File: config.mk
export PLATFORM = asap7
export DESIGN_NAME = mem_port_arbiter
export DESIGN_NICKNAME = d
export VERILOG_FILES = /design/src/rtl/mem_arb_pkg.sv /design/src/rtl/arb_wait_counter.sv /design/src/rtl/mem_port_arbiter.sv
export SDC_FILE = /design/constraint.sdc
export NUM_CORES = 1
export LEC_CHECK = 0
export ABC_AREA = 1
export BUFFER_PORTS_ARGS = -buffer_cell BUFx4_ASAP7_75t_R
export CELL_PAD_IN_SITES_DETAIL_PLACEMENT = 0
export CELL_PAD_IN_SITES_GLOBAL_PLACEMENT = 1
export CORE_MARGIN = 2
export CORE_UTILIZATION = 40
export CORNER = TC
export CTS_BUF_LIST = BUFx4_ASAP7_75t_R
export CTS_CLUSTER_DIAMETER = 25
export DETAILED_ROUTE_END_ITERATION = 10
export PLACE_DENSITY = 0.93
export SETUP_SLACK_MARGIN = 40.0
export SKIP_CTS_REPAIR_TIMING = 1
export SYNTH_ARGS = -nofsm -noshare
export SYNTH_HDL_FRONTEND = slang
export SYNTH_SLANG_ARGS = --single-unit
export TNS_END_PERCENT = 10
File: constraint.sdc
# times in ps, capacitances in fF
create_clock -name clk -period 335 [get_ports clk]
set_clock_uncertainty 15 [all_clocks]
set_input_delay 67 -clock clk [delete_from_list [all_inputs] [get_ports clk]]
set_output_delay 67 -clock clk [all_outputs]
set_load 5 [all_outputs]
File: src/rtl/mem_arb_pkg.sv
// Shared encodings and limits for the memory port arbiter and its wait counter.
package mem_arb_pkg;

  localparam int unsigned MEM_LAT_MIN = 1;
  localparam int unsigned MEM_LAT_MAX = 15;
  localparam int unsigned CNT_W       = 4;

  typedef enum logic [1:0] {
    ARB_IDLE = 2'b00,
    ARB_BUSY = 2'b01,
    ARB_DONE = 2'b10
  } arb_state_e;

  typedef enum logic {
    OWN_IF = 1'b0,
    OWN_DM = 1'b1
  } arb_owner_e;

  // Counter preload so that BUSY lasts exactly lat cycles.
  function automatic logic [CNT_W-1:0] lat_to_count(input int unsigned lat);
    return CNT_W'(lat - 1);
  endfunction

endpackage

File: src/rtl/arb_wait_counter.sv
// Loadable down-counter that paces memory wait cycles; zero_c flags the last one.
module arb_wait_counter
  import mem_arb_pkg::*;
#(
  parameter int unsigned W = CNT_W
) (
  input  logic         clk,
  input  logic         rst,
  input  logic         load,
  input  logic [W-1:0] load_val,
  input  logic         dec,
  output logic         zero_c
);

  logic [W-1:0] count_q, count_d;

  always_comb begin
    count_d = count_q;
    if (load) begin
      count_d = load_val;
    end else if (dec && (count_q != '0)) begin
      count_d = count_q - W'(1);
    end
  end

  always_ff @(posedge clk) begin
    if (rst) begin
      count_q <= '0;
    end else begin
      count_q <= count_d;
    end
  end

  assign zero_c = (count_q == '0);

endmodule

File: src/rtl/mem_port_arbiter.sv
// Shares one single-port memory between instruction fetch and data access.
// Define ARB_RR_EN for round-robin tie-breaking; default is fixed data priority.
module mem_port_arbiter
  import mem_arb_pkg::*;
#(
  parameter int unsigned ADDR_W  = 32,
  parameter int unsigned DATA_W  = 32,
  parameter int unsigned MEM_LAT = 2
) (
  input  logic              clk,
  input  logic              RST,
  input  logic              if_req,
  input  logic [ADDR_W-1:0] if_addr,
  output logic              if_ack,
  output logic [DATA_W-1:0] if_rdata,
  input  logic              dm_req,
  input  logic              dm_we,
  input  logic [ADDR_W-1:0] dm_addr,
  input  logic [DATA_W-1:0] dm_wdata,
  output logic              dm_ack,
  output logic [DATA_W-1:0] dm_rdata,
  output logic              mem_en,
  output logic              mem_we,
  output logic [ADDR_W-1:0] mem_addr,
  output logic [DATA_W-1:0] mem_wdata,
  input  logic [DATA_W-1:0] mem_rdata,
  output logic              busy
);

  if ((MEM_LAT < MEM_LAT_MIN) || (MEM_LAT > MEM_LAT_MAX)) begin : g_lat_check
    $error("mem_port_arbiter: MEM_LAT must be within 1..15");
  end

  arb_state_e        state_q, state_d;
  arb_owner_e        owner_q, owner_d;
  logic              we_q, we_d;
  logic [ADDR_W-1:0] addr_q, addr_d;
  logic [DATA_W-1:0] wdata_q, wdata_d;
  logic              mem_en_q, mem_en_d;
  logic              mem_we_q, mem_we_d;
  logic              if_ack_q, if_ack_d;
  logic              dm_ack_q, dm_ack_d;
  logic [DATA_W-1:0] if_rdata_q, if_rdata_d;
  logic [DATA_W-1:0] dm_rdata_q, dm_rdata_d;
  logic              busy_q, busy_d;
  logic              cnt_load, cnt_dec, cnt_zero_c;
  logic              dm_wins_tie_c, grant_dm_c;

`ifdef ARB_RR_EN
  // owner_q still names the last grant while idle, so it doubles as the RR pointer.
  assign dm_wins_tie_c = (owner_q == OWN_IF);
`else
  assign dm_wins_tie_c = 1'b1;
`endif

  arb_wait_counter #(.W(CNT_W)) u_wait (
    .clk      (clk),
    .rst      (RST),
    .load     (cnt_load),
    .load_val (lat_to_count(MEM_LAT)),
    .dec      (cnt_dec),
    .zero_c   (cnt_zero_c)
  );

  always_ff @(posedge clk) begin
    if (RST) begin
      state_q    <= ARB_IDLE;
      owner_q    <= OWN_IF;
      we_q       <= 1'b0;
      addr_q     <= '0;
      wdata_q    <= '0;
      mem_en_q   <= 1'b0;
      mem_we_q   <= 1'b0;
      if_ack_q   <= 1'b0;
      dm_ack_q   <= 1'b0;
      if_rdata_q <= '0;
      dm_rdata_q <= '0;
      busy_q     <= 1'b0;
    end else begin
      state_q    <= state_d;
      owner_q    <= owner_d;
      we_q       <= we_d;
      addr_q     <= addr_d;
      wdata_q    <= wdata_d;
      mem_en_q   <= mem_en_d;
      mem_we_q   <= mem_we_d;
      if_ack_q   <= if_ack_d;
      dm_ack_q   <= dm_ack_d;
      if_rdata_q <= if_rdata_d;
      dm_rdata_q <= dm_rdata_d;
      busy_q     <= busy_d;
    end
  end

  // Grant and latch in IDLE, pace BUSY with the counter, single DONE cycle.
  always_comb begin
    state_d    = state_q;
    owner_d    = owner_q;
    we_d       = we_q;
    addr_d     = addr_q;
    wdata_d    = wdata_q;
    cnt_load   = 1'b0;
    cnt_dec    = 1'b0;
    grant_dm_c = dm_req && (!if_req || dm_wins_tie_c);
    case (state_q)
      ARB_IDLE: begin
        if (if_req || dm_req) begin
          state_d  = ARB_BUSY;
          cnt_load = 1'b1;
          if (grant_dm_c) begin
            owner_d = OWN_DM;
            we_d    = dm_we;
            addr_d  = dm_addr;
            wdata_d = dm_wdata;
          end else begin
            owner_d = OWN_IF;
            we_d    = 1'b0;
            addr_d  = if_addr;
            wdata_d = '0;
          end
        end
      end
      ARB_BUSY: begin
        if (cnt_zero_c) begin
          state_d = ARB_DONE;
        end else begin
          cnt_dec = 1'b1;
        end
      end
      ARB_DONE: state_d = ARB_IDLE;
      default:  state_d = ARB_IDLE;
    endcase
  end

  // Output flops follow the state being entered; read data lands on the last wait cycle.
  always_comb begin
    mem_en_d   = (state_d == ARB_BUSY);
    mem_we_d   = (state_d == ARB_BUSY) && we_d;
    if_ack_d   = (state_d == ARB_DONE) && (owner_q == OWN_IF);
    dm_ack_d   = (state_d == ARB_DONE) && (owner_q == OWN_DM);
    busy_d     = (state_d != ARB_IDLE);
    if_rdata_d = if_rdata_q;
    dm_rdata_d = dm_rdata_q;
    if ((state_q == ARB_BUSY) && cnt_zero_c && !we_q) begin
      if (owner_q == OWN_DM) begin
        dm_rdata_d = mem_rdata;
      end else begin
        if_rdata_d = mem_rdata;
      end
    end
  end

  assign mem_en    = mem_en_q;
  assign mem_we    = mem_we_q;
  assign mem_addr  = addr_q;
  assign mem_wdata = wdata_q;
  assign if_ack    = if_ack_q;
  assign dm_ack    = dm_ack_q;
  assign if_rdata  = if_rdata_q;
  assign dm_rdata  = dm_rdata_q;
  assign busy      = busy_q;

endmodule
==> results.yml, run 1 <==
synthesis:
  synth_nets: 847
  yosys_warnings: 1
  synth-seq-cells: 140
  synthFlopType: "DFFHQNx1"
  async_reset_ff_frac: 0
  netlist_instances: 714
  yosys-top-cells-area: "DFFHQNx1 43%, NOR2x2 9.5%, OAI21x1 8.2%, AND2x2 7.9%, OA21x2 7.1%"
  synth_cell_types: 24
  synth_seq_area_share: 0.427
  synth_top_area_share: 0.427
  netlist_top_cells_count: "140 x DFFHQNx1, 140 x INVx1, 86 x AND2x2"
  synth.avg_cell_area_sq_um: 0.134
  syn_area_sq_um: 95.5
  yosysTopAreaCell: "DFFHQNx1"
drt:
  wl_m4_microns: 382
  vias: 6668
  finalWirelength_mm: 2.32
  dr.pass1.iters: 4
  drt_iter0_drc: 151
  m2Wirelength_microns: 884
  vias_per_cell: 5.92
  ant_nets: 0
  wl_m3_microns: 902
  wire_per_inst_microns: 2.06
  drc: 0
sta:
  setup_viol: 0
  relSlewSlack: 0.629
  fmaxAchievable_ghz: 3.49
  timing.final.crit_share: 0.855
  finalSetupTns_ps: 0
  finalMaxSlewViolations: 0
  rsz0062_at_grt: "false"
  setup_slack_ps: 48.5
  fin_crit_ps: 287
  hold_violations: 0
  tightest_slew_ps: 119
place:
  hpwlAfterDp_mm: 1.81
  numPortBuffers: 265
  place_ws_ps: 35.3
  finalWeightedCongestion: 0.556
worst_setup_path:
  critPathBufInv: 1
  crit_path_max_incr_delay_ps: 71
  worst_setup_path_start_kind: "flip-flop"
  critPathMaxFanout: 32
  crit_type: "reg -> reg"
  setup.worst_path.end_class: "flip-flop"
  cp_top_family: "simple AND/OR/NAND/NOR gates"
  path_cells: "NAND2x2, NOR2x2, NAND3x2, BUFx6f, AND2x2, NOR2x2"
  critPathSlowestCell: "DFFHQNx1"
  crit_top_cell: "NOR2x2"
  required_ps: 390
  cp.arrival_ps: 342
outcome:
  outcome: "finished, final reports clean"
clock_tree:
  clock_path_buffers: 2
  cts_tree: "done"
  clock_latency_ps: 74
  cts.sinks: 140
  cts_buffers: 17
  cts.htree.levels: 4
  clk_pin_slew_ps: 24
  cts-root-buf: "BUFx4"
final_layout:
  final_layout_size_suffix_gt1_frac: 0.600
  syn_to_final_growth_pct: 34.5
  final_core_util: 0.552
  insertedDiodeCount: 0
  fin_nets: 1134
pwr:
  peakVddDrop_v: 0.00302
  p_leak_uw: 0.128
  pwr_density_cell_nw_per_um2: 10500
floorplan:
  start_util: 0.410
  rows: 56
  core-area_sq_um: 233
  die-area_sq_um: 378
  io_pins: 266
  die_y_microns: 19.5
  die_x_microns: 19.5
min_path:
  holdCritPathClass: "in -> reg"
global_routing:
  grt_max_degree: 65
  grt_pass1_vias: 6185
  overflow: 0
  grt.total_usage: 0.0722
  grt_pass1_wl_mm: 3.50
flow_run:
  maxCapViolCount: 0
-- path summary, 6_finish.rpt --
path | start | endpoint | slack, ps | depth (start not counted)
setup / recovery | u_wait.count_q[0] | if_rdata[22] | 48 | 6
hold / removal | mem_rdata[2] | if_rdata[2] | 7 | 3
setup reg to reg | u_wait.count_q[0] | if_rdata[22] | 48 | 6
hold reg to reg | u_wait.count_q[3] | u_wait.count_q[3] | 38 | 1
-- logic make-up (layout without fill, tap and decap cells) --
group / Yosys count / count (layout) / share of synthesized area
AO/OA/AOI/OAI: 203 / 203 / 0.238
buffers and inverters: 184 / 484 / 0.111
flip-flops: 140 / 140 / 0.427
AND/OR/NAND/NOR: 187 / 187 / 0.224
-- stage by stage --
stage	power, uW	instances	instance area (sq um)	hold slack, ps
floorplan	922	714	95.5	37.2
detailed placement	1060	1060	123	39.6
finish	1350	1126	128	6.90
CTS	1350	1092	126	-6.22
global placement	1060	1060	123	39.3
global route	1390	1126	128	0.867
-- per-layer routing --
| metal | vias to the layer above | global-route usage | part of all wire |
|---|---|---|---|
| M5 | 0 | 0.0335 | 0.063 |
| M1 | 2782 | - | - |
| M3 | 413 | 0.114 | 0.39 |
| M4 | 119 | 0.0645 | 0.16 |
| M7 | - | 0 | 0 |
| M2 | 3354 | 0.150 | 0.38 |
| M6 | 0 | 0 | 0 |
-- flip-flops by register name, summed over array words and instances, names as in the netlist, 2 cells and up --
signal,flops
u_wait.count_q,4
mem_addr,32
if_rdata,32
state_q,2
dm_rdata,32
mem_wdata,32
-- power breakdown --
group / internal, uW / leakage (uW) / switching (uW)
clock network: 111 / 0.00342 / 197
logic: 222 / 0.0929 / 237
registers: 562 / 0.0313 / 18.9
total: 895 / 0.128 / 452
-- layout make-up --
type,instances,area [sq um]
Clock inverter,15,1.44
Tap cell,112,3.27
Timing Repair Buffer,310,30.8
Clock buffer,17,1.74
Fill cell,1170,104
Inverter,142,6.27
Multi-Input combinational cell,390,44.1
Sequential cell,140,40.8
-- layout by cell type, fill, tap and decap left out, types with 3 or more instances in the layout --
cell | Yosys | routed
AND2x2 | 86 | 86
DFFHQNx1 | 140 | 140
BUFx2 | 22 | 34
AND2x4 | 17 | 17
AO21x1 | 34 | 34
INVx1 | 140 | 140
AOI21x1 | 3 | 3
INVx3 | 1 | 5
BUFx4 | 0 | 282
NOR2x2 | 62 | 62
OA21x2 | 66 | 66
AND3x1 | 3 | 3
INVx2 | 1 | 5
BUFx3 | 1 | 6
NOR2x1 | 12 | 12
BUFx6f | 14 | 4
AO22x2 | 30 | 30
OAI21x1 | 67 | 67
NAND2x1 | 4 | 4
-- worst reg2reg max path: stages, from the launching register on --
cell,delay (ps)
DFFHQNx1,71
NAND2x2,31
NOR2x2,31
NAND3x2,40
BUFx6f,44
AND2x2,41
NOR2x2,11
No activity file was read; power rests on OpenSTA's default activity.
==> run 2: changes to the inputs <==
==> constraint.sdc (replaced) <==
# times in ps, capacitances in fF
create_clock -name clk -period 335 [get_ports clk]
set_clock_uncertainty 15 [all_clocks]
set_input_delay 16.75 -clock clk [delete_from_list [all_inputs] [get_ports clk]]
set_output_delay 16.75 -clock clk [all_outputs]
set_load 5 [all_outputs]
==> run 2 against run 1 <==
Against the previous run: the run now ends with negative hold slack unresolved; final cell count rose by 17%; flip-flop and latch count did not move; core utilization rose by 6.0 points; final area rose by 11%; routed wire length rose by 9.8%; combinational power rose by 9.8%; non-clock buffer count rose by 186; die area did not move; clock power rose by 6%; sequential share of layout area fell by 3.1 points; worst setup slack improved by 1.1 ps.
==> results.yml, run 2 (synthesis gave the netlist of run 1 again) <==
place:
  finalWeightedCongestion: 0.548
  hpwlAfterDp_mm: 1.79
  place_area_sq_um: 123
  numPortBuffers: 265
  dp.cells: 1057
  place_ws_ps: 59.0
sta:
  setup_slack_ps: 49.6
  rsz0062_at_grt: "false"
  tightest_slew_ps: 132
  relSlewSlack: 0.587
  finalMaxSlewViolations: 0
  fmaxAchievable_ghz: 3.50
  hold_violations: 31
  setup_viol: 0
  hold-worst-slack_ps: -29.0
  fin_crit_ps: 285
  timing.final.crit_share: 0.852
  finalSetupTns_ps: 0
clock_tree:
  clk_pin_slew_ps: 27
  cts.htree.levels: 4
  cts-root-buf: "BUFx4"
  cts.sinks: 140
  cts_buffers: 17
  clock_path_buffers: 2
  cts_tree: "done"
  clock_latency_ps: 74
worst_setup_path:
  critPathSlowestCell: "DFFHQNx1"
  cp_top_family: "simple AND/OR/NAND/NOR gates"
  path_cells: "NAND2x2, NOR2x2, NAND3x2, BUFx10, AND2x2, NOR2x1"
  critPathBufInv: 1
  required_ps: 390
  setup.worst_path.end_class: "flip-flop"
  worst_setup_path_start_kind: "flip-flop"
  crit_type: "reg -> reg"
  cp.arrival_ps: 340
  critPathMaxFanout: 64
  crit_path_max_incr_delay_ps: 67
pwr:
  pwr_density_cell_nw_per_um2: 9900
  peakVddDrop_v: 0.00296
  p_leak_uw: 0.142
flow_run:
  maxCapViolCount: 0
global_routing:
  grt_pass1_vias: 6290
  grt_util_m3: 0.111
  grt.total_usage: 0.0721
  top_usage_layer: "M2"
  use_m4: 0.0695
  use_m2: 0.147
  overflow: 0
  grt_pass1_wl_mm: 3.49
  grt_max_degree: 65
drt:
  wl_m3_mm: 1.07
  ant_nets: 0
  wl_m4_microns: 402
  drt_iter0_drc: 136
  drc: 0
  m2Wirelength_microns: 915
  vias: 7561
  vias_per_cell: 5.76
  wire_per_inst_microns: 1.94
  dr.pass1.iters: 3
  finalWirelength_mm: 2.54
final_layout:
  insertedDiodeCount: 0
  fin_nets: 1320
  final_cell_area_sq_um: 142
  syn_to_final_growth_pct: 49.2
  final_layout_size_suffix_gt1_frac: 0.662
  fin_cells: 1312
  layout.cells.most_common: "BUFx4"
  mostFrequentLayoutCells: "282 x BUFx4, 220 x BUFx2, 140 x INVx1, 140 x DFFHQNx1, 86 x AND2x2"
  fillerInstances: 1122
floorplan:
  start_util: 0.410
  rows: 56
  die_x_microns: 19.5
  die-area_sq_um: 378
  core-area_sq_um: 233
  die_y_microns: 19.5
  io_pins: 266
outcome:
  violations: "negative hold slack"
  outcome: "finished, violations left"
min_path:
  holdCritPathClass: "in -> reg"
-- run 2: cell count changes in the layout (fill, tap and decap cells not counted), moves of 2 or more --
cell,delta
BUFx2,+186
INVx2,-2
INVx4,+4
INVx3,-4
BUFx6f,-2
-- run 2: layout make-up --
type / count / area, sq um / area share
flip-flops and latches: 140 / 40.8 / 0.287
clock inverters: 15 / 1.85 / 0.0130
inverters: 142 / 6.27 / 0.0440
well taps: 112 / 3.27 / 0.0229
clock buffers: 17 / 1.74 / 0.0122
repair buffers: 496 / 44.4 / 0.312
multi-input cells: 390 / 44.1 / 0.310
-- run 2: through the flow --
step | power [uW] | hold WS [ps] | utilization
after global placement | 1050 | 27.9 | 0.527
after global routing | 1450 | -34.8 | 0.612
after CTS | 1370 | -57.2 | 0.542
after floorplan | 922 | 8.25 | -
final | 1410 | -29.0 | 0.612
after detailed placement | 1060 | 28.1 | 0.527
-- run 2: final timing paths --
kind,endpoint,slack [ps],depth (start not counted),start
worst min register to register,u_wait.count_q[3],38,1,u_wait.count_q[3]
worst max-delay path,if_rdata[31],50,6,u_wait.count_q[0]
worst max register to register,if_rdata[31],50,6,u_wait.count_q[0]
worst min-delay path,mem_addr[19],-29,3,if_addr[19]
-- run 2: report_power, final --
part	internal [uW]	leakage, uW	switching [uW]
Sequential	562	0.0313	19.2
Clock	116	0.00375	210
Combinational	255	0.107	249
-- run 2: metal layers --
| metal | share of wire | vias to the layer above |
|---|---|---|
| M7 | 0 | - |
| M6 | 0 | 0 |
| M5 | 0.061 | 0 |
| M4 | 0.16 | 130 |
| M3 | 0.42 | 445 |
| M2 | 0.36 | 3832 |
| M1 | - | 3154 |
-- run 2: worst reg2reg max path, stage delays in order, from the launching register on --
cell	delay, ps
DFFHQNx1	67
NAND2x2	29
NOR2x2	27
NAND3x2	19
BUFx10	33
AND2x2	79
NOR2x1	12
==> run 3: changes to the inputs <==
--- a/config.mk
+++ b/config.mk
@@ -9,7 +9,6 @@
 export BUFFER_PORTS_ARGS = -buffer_cell BUFx4_ASAP7_75t_R
 export CELL_PAD_IN_SITES_DETAIL_PLACEMENT = 0
 export CELL_PAD_IN_SITES_GLOBAL_PLACEMENT = 1
-export CORE_MARGIN = 2
 export CORE_UTILIZATION = 40
 export CORNER = TC
 export CTS_BUF_LIST = BUFx4_ASAP7_75t_R
==> constraint.sdc (replaced) <==
# times in ps, capacitances in fF
create_clock -name clk -period 370 [get_ports clk]
set_clock_uncertainty 15 [all_clocks]
set_input_delay 18.5 -clock clk [delete_from_list [all_inputs] [get_ports clk]]
set_output_delay 18.5 -clock clk [all_outputs]
set_load 5 [all_outputs]
==> run 3 against run 2 <==
Against the previous run: the flow still finishes with violations (negative hold slack); core utilization is essentially flat; first-iteration DRC count grew 18%; critical endpoint is now dm_rdata[30]; fmax shrank 9.6%; worst hold slack gained 0.95 ps; critical path depth grew 1.
==> results.yml, run 3 (synthesis gave the netlist of run 1 again) <==
place:
  place_ws_ps: 75.3
  hpwlAfterDp_mm: 1.55
  finalWeightedCongestion: 0.559
  numPortBuffers: 265
  dp.cells: 1061
clock_tree:
  cts-root-buf: "BUFx4"
  cts_tree: "done"
  clock_latency_ps: 74
  cts.htree.levels: 4
  cts_buffers: 17
  clock_path_buffers: 2
  cts.sinks: 140
  clk_pin_slew_ps: 28
sta:
  setup_viol: 0
  fmaxAchievable_ghz: 3.17
  tightest_slew_ps: 121
  hold-worst-slack_ps: -28.0
  relSlewSlack: 0.622
  finalSetupTns_ps: 0
  fin_crit_ps: 316
  rsz0062_at_grt: "false"
  setup_slack_ps: 54.1
  finalMaxSlewViolations: 0
  hold_violations: 45
  timing.final.crit_share: 0.854
final_layout:
  multi_input_area_sq_um: 44.1
  fillerInstances: 1119
  fin_cells: 1312
  final_core_util: 0.613
  fin_nets: 1320
  final_layout_size_suffix_gt1_frac: 0.662
  mostFrequentLayoutCells: "284 x BUFx4, 219 x BUFx2, 140 x INVx1, 140 x DFFHQNx1, 86 x AND2x2"
  regArea_sq_um: 40.8
  layout.cells.most_common: "BUFx4"
  syn_to_final_growth_pct: 49.2
  insertedDiodeCount: 0
pwr:
  seqPwrFrac: 0.415
  p_comb_frac: 0.357
  p_leak_uw: 0.143
  p_sw_frac: 0.331
  finalPower_uw: 1270
  pwr_density_cell_nw_per_um2: 8890
  peakVddDrop_v: 0.00339
  p_int_uw: 848
  p_switching_uw: 419
  pwr-share-clk: 0.228
drt:
  ant_nets: 0
  drt_iter0_drc: 161
  vias: 7540
  vias_per_cell: 5.75
  drc: 0
  wire_per_inst_microns: 1.70
  dr.pass1.iters: 2
  finalWirelength_mm: 2.23
worst_setup_path:
  cp.arrival_ps: 364
  r2r_end: "dm_rdata[30]"
  ff2ff_setup_slack_ps: 54
  worst_setup_path_start_kind: "flip-flop"
  r2r_start: "u_wait.count_q[0]"
  required_ps: 418
  cp_top_family: "simple AND/OR/NAND/NOR gates"
  crit_path_max_incr_delay_ps: 71
  crit_type: "reg -> reg"
  critPathMaxFanout: 20
  path_cells: "NAND2x2, NOR2x2, NAND3x2, BUFx6f, OAI21x1, NOR2x2, BUFx2"
  setup.worst_path.end_class: "flip-flop"
  r2r_cells: 7
  critPathSlowestCell: "DFFHQNx1"
  critPathBufInv: 2
  crit_top_cell: "NOR2x2"
min_path:
  holdCritPathClass: "in -> reg"
  hp-start: "if_addr[18]"
  min_to: "mem_addr[18]"
  min_path_cells: 3
global_routing:
  grt_pass1_wl_mm: 3.15
  grt_max_degree: 51
  grt.total_usage: 0.0806
  grt_pass1_vias: 6468
  overflow: 0
floorplan:
  core-area_sq_um: 233
  die_y_microns: 17.5
  io_pins: 266
  rows: 56
  start_util: 0.410
  die_x_microns: 17.5
  die-area_sq_um: 305
flow_run:
  maxCapViolCount: 0
outcome:
  outcome: "finished, violations left"
  violations: "negative hold slack"
run 3: metrics by stage:
step	hold slack (ps)	area, sq um
floorplan	10.0	95.5
global placement	29.6	123
detailed placement	30.1	123
CTS	-54.4	127
global route	-35.0	143
finish	-28.0	143
run 3: per-layer routing:
metal / vias up / global-route usage / wire length [microns]
M7: - / 0 / 0
M6: 0 / 0 / 0
M5: 0 / 0.0306 / 86
M4: 123 / 0.0664 / 327
M3: 428 / 0.130 / 989
M2: 3835 / 0.176 / 822
M1: 3154 / - / -
run 3: power by group through the flow:
stage	logic [uW]	registers (uW)	clock network, uW
after floorplan	291	544	0
after global routing	470	529	307
after detailed placement	410	546	0
after CTS	411	527	294
final	453	527	288
after global placement	408	546	0
run 3: layout make-up:
| class | instances | share of cell area |
|---|---|---|
| Sequential cell | 140 | 0.286 |
| Tap cell | 112 | 0.0229 |
| Clock inverter | 13 | 0.00961 |
| Multi-Input combinational cell | 390 | 0.310 |
| Clock buffer | 19 | 0.0136 |
| Inverter | 142 | 0.0440 |
| Timing Repair Buffer | 496 | 0.314 |
run 3: worst min-delay path: stages:
cell and delay [ps]:
BUFx4 21, AO21x1 19, OA21x2 22
run 3: worst max path at each step:
stage | from | to | slack [ps] | cells after the start
final | u_wait.count_q[0] | dm_rdata[30] | 54 | 7
after global routing | u_wait.count_q[0] | dm_rdata[30] | 42 | 7
after CTS | u_wait.count_q[0] | dm_rdata[17] | 74 | 6
after detailed placement | u_wait.count_q[0] | dm_rdata[18] | 75 | 6
after global placement | u_wait.count_q[0] | dm_rdata[27] | 80 | 6
after floorplan | u_wait.count_q[0] | if_rdata[12] | 120 | 6
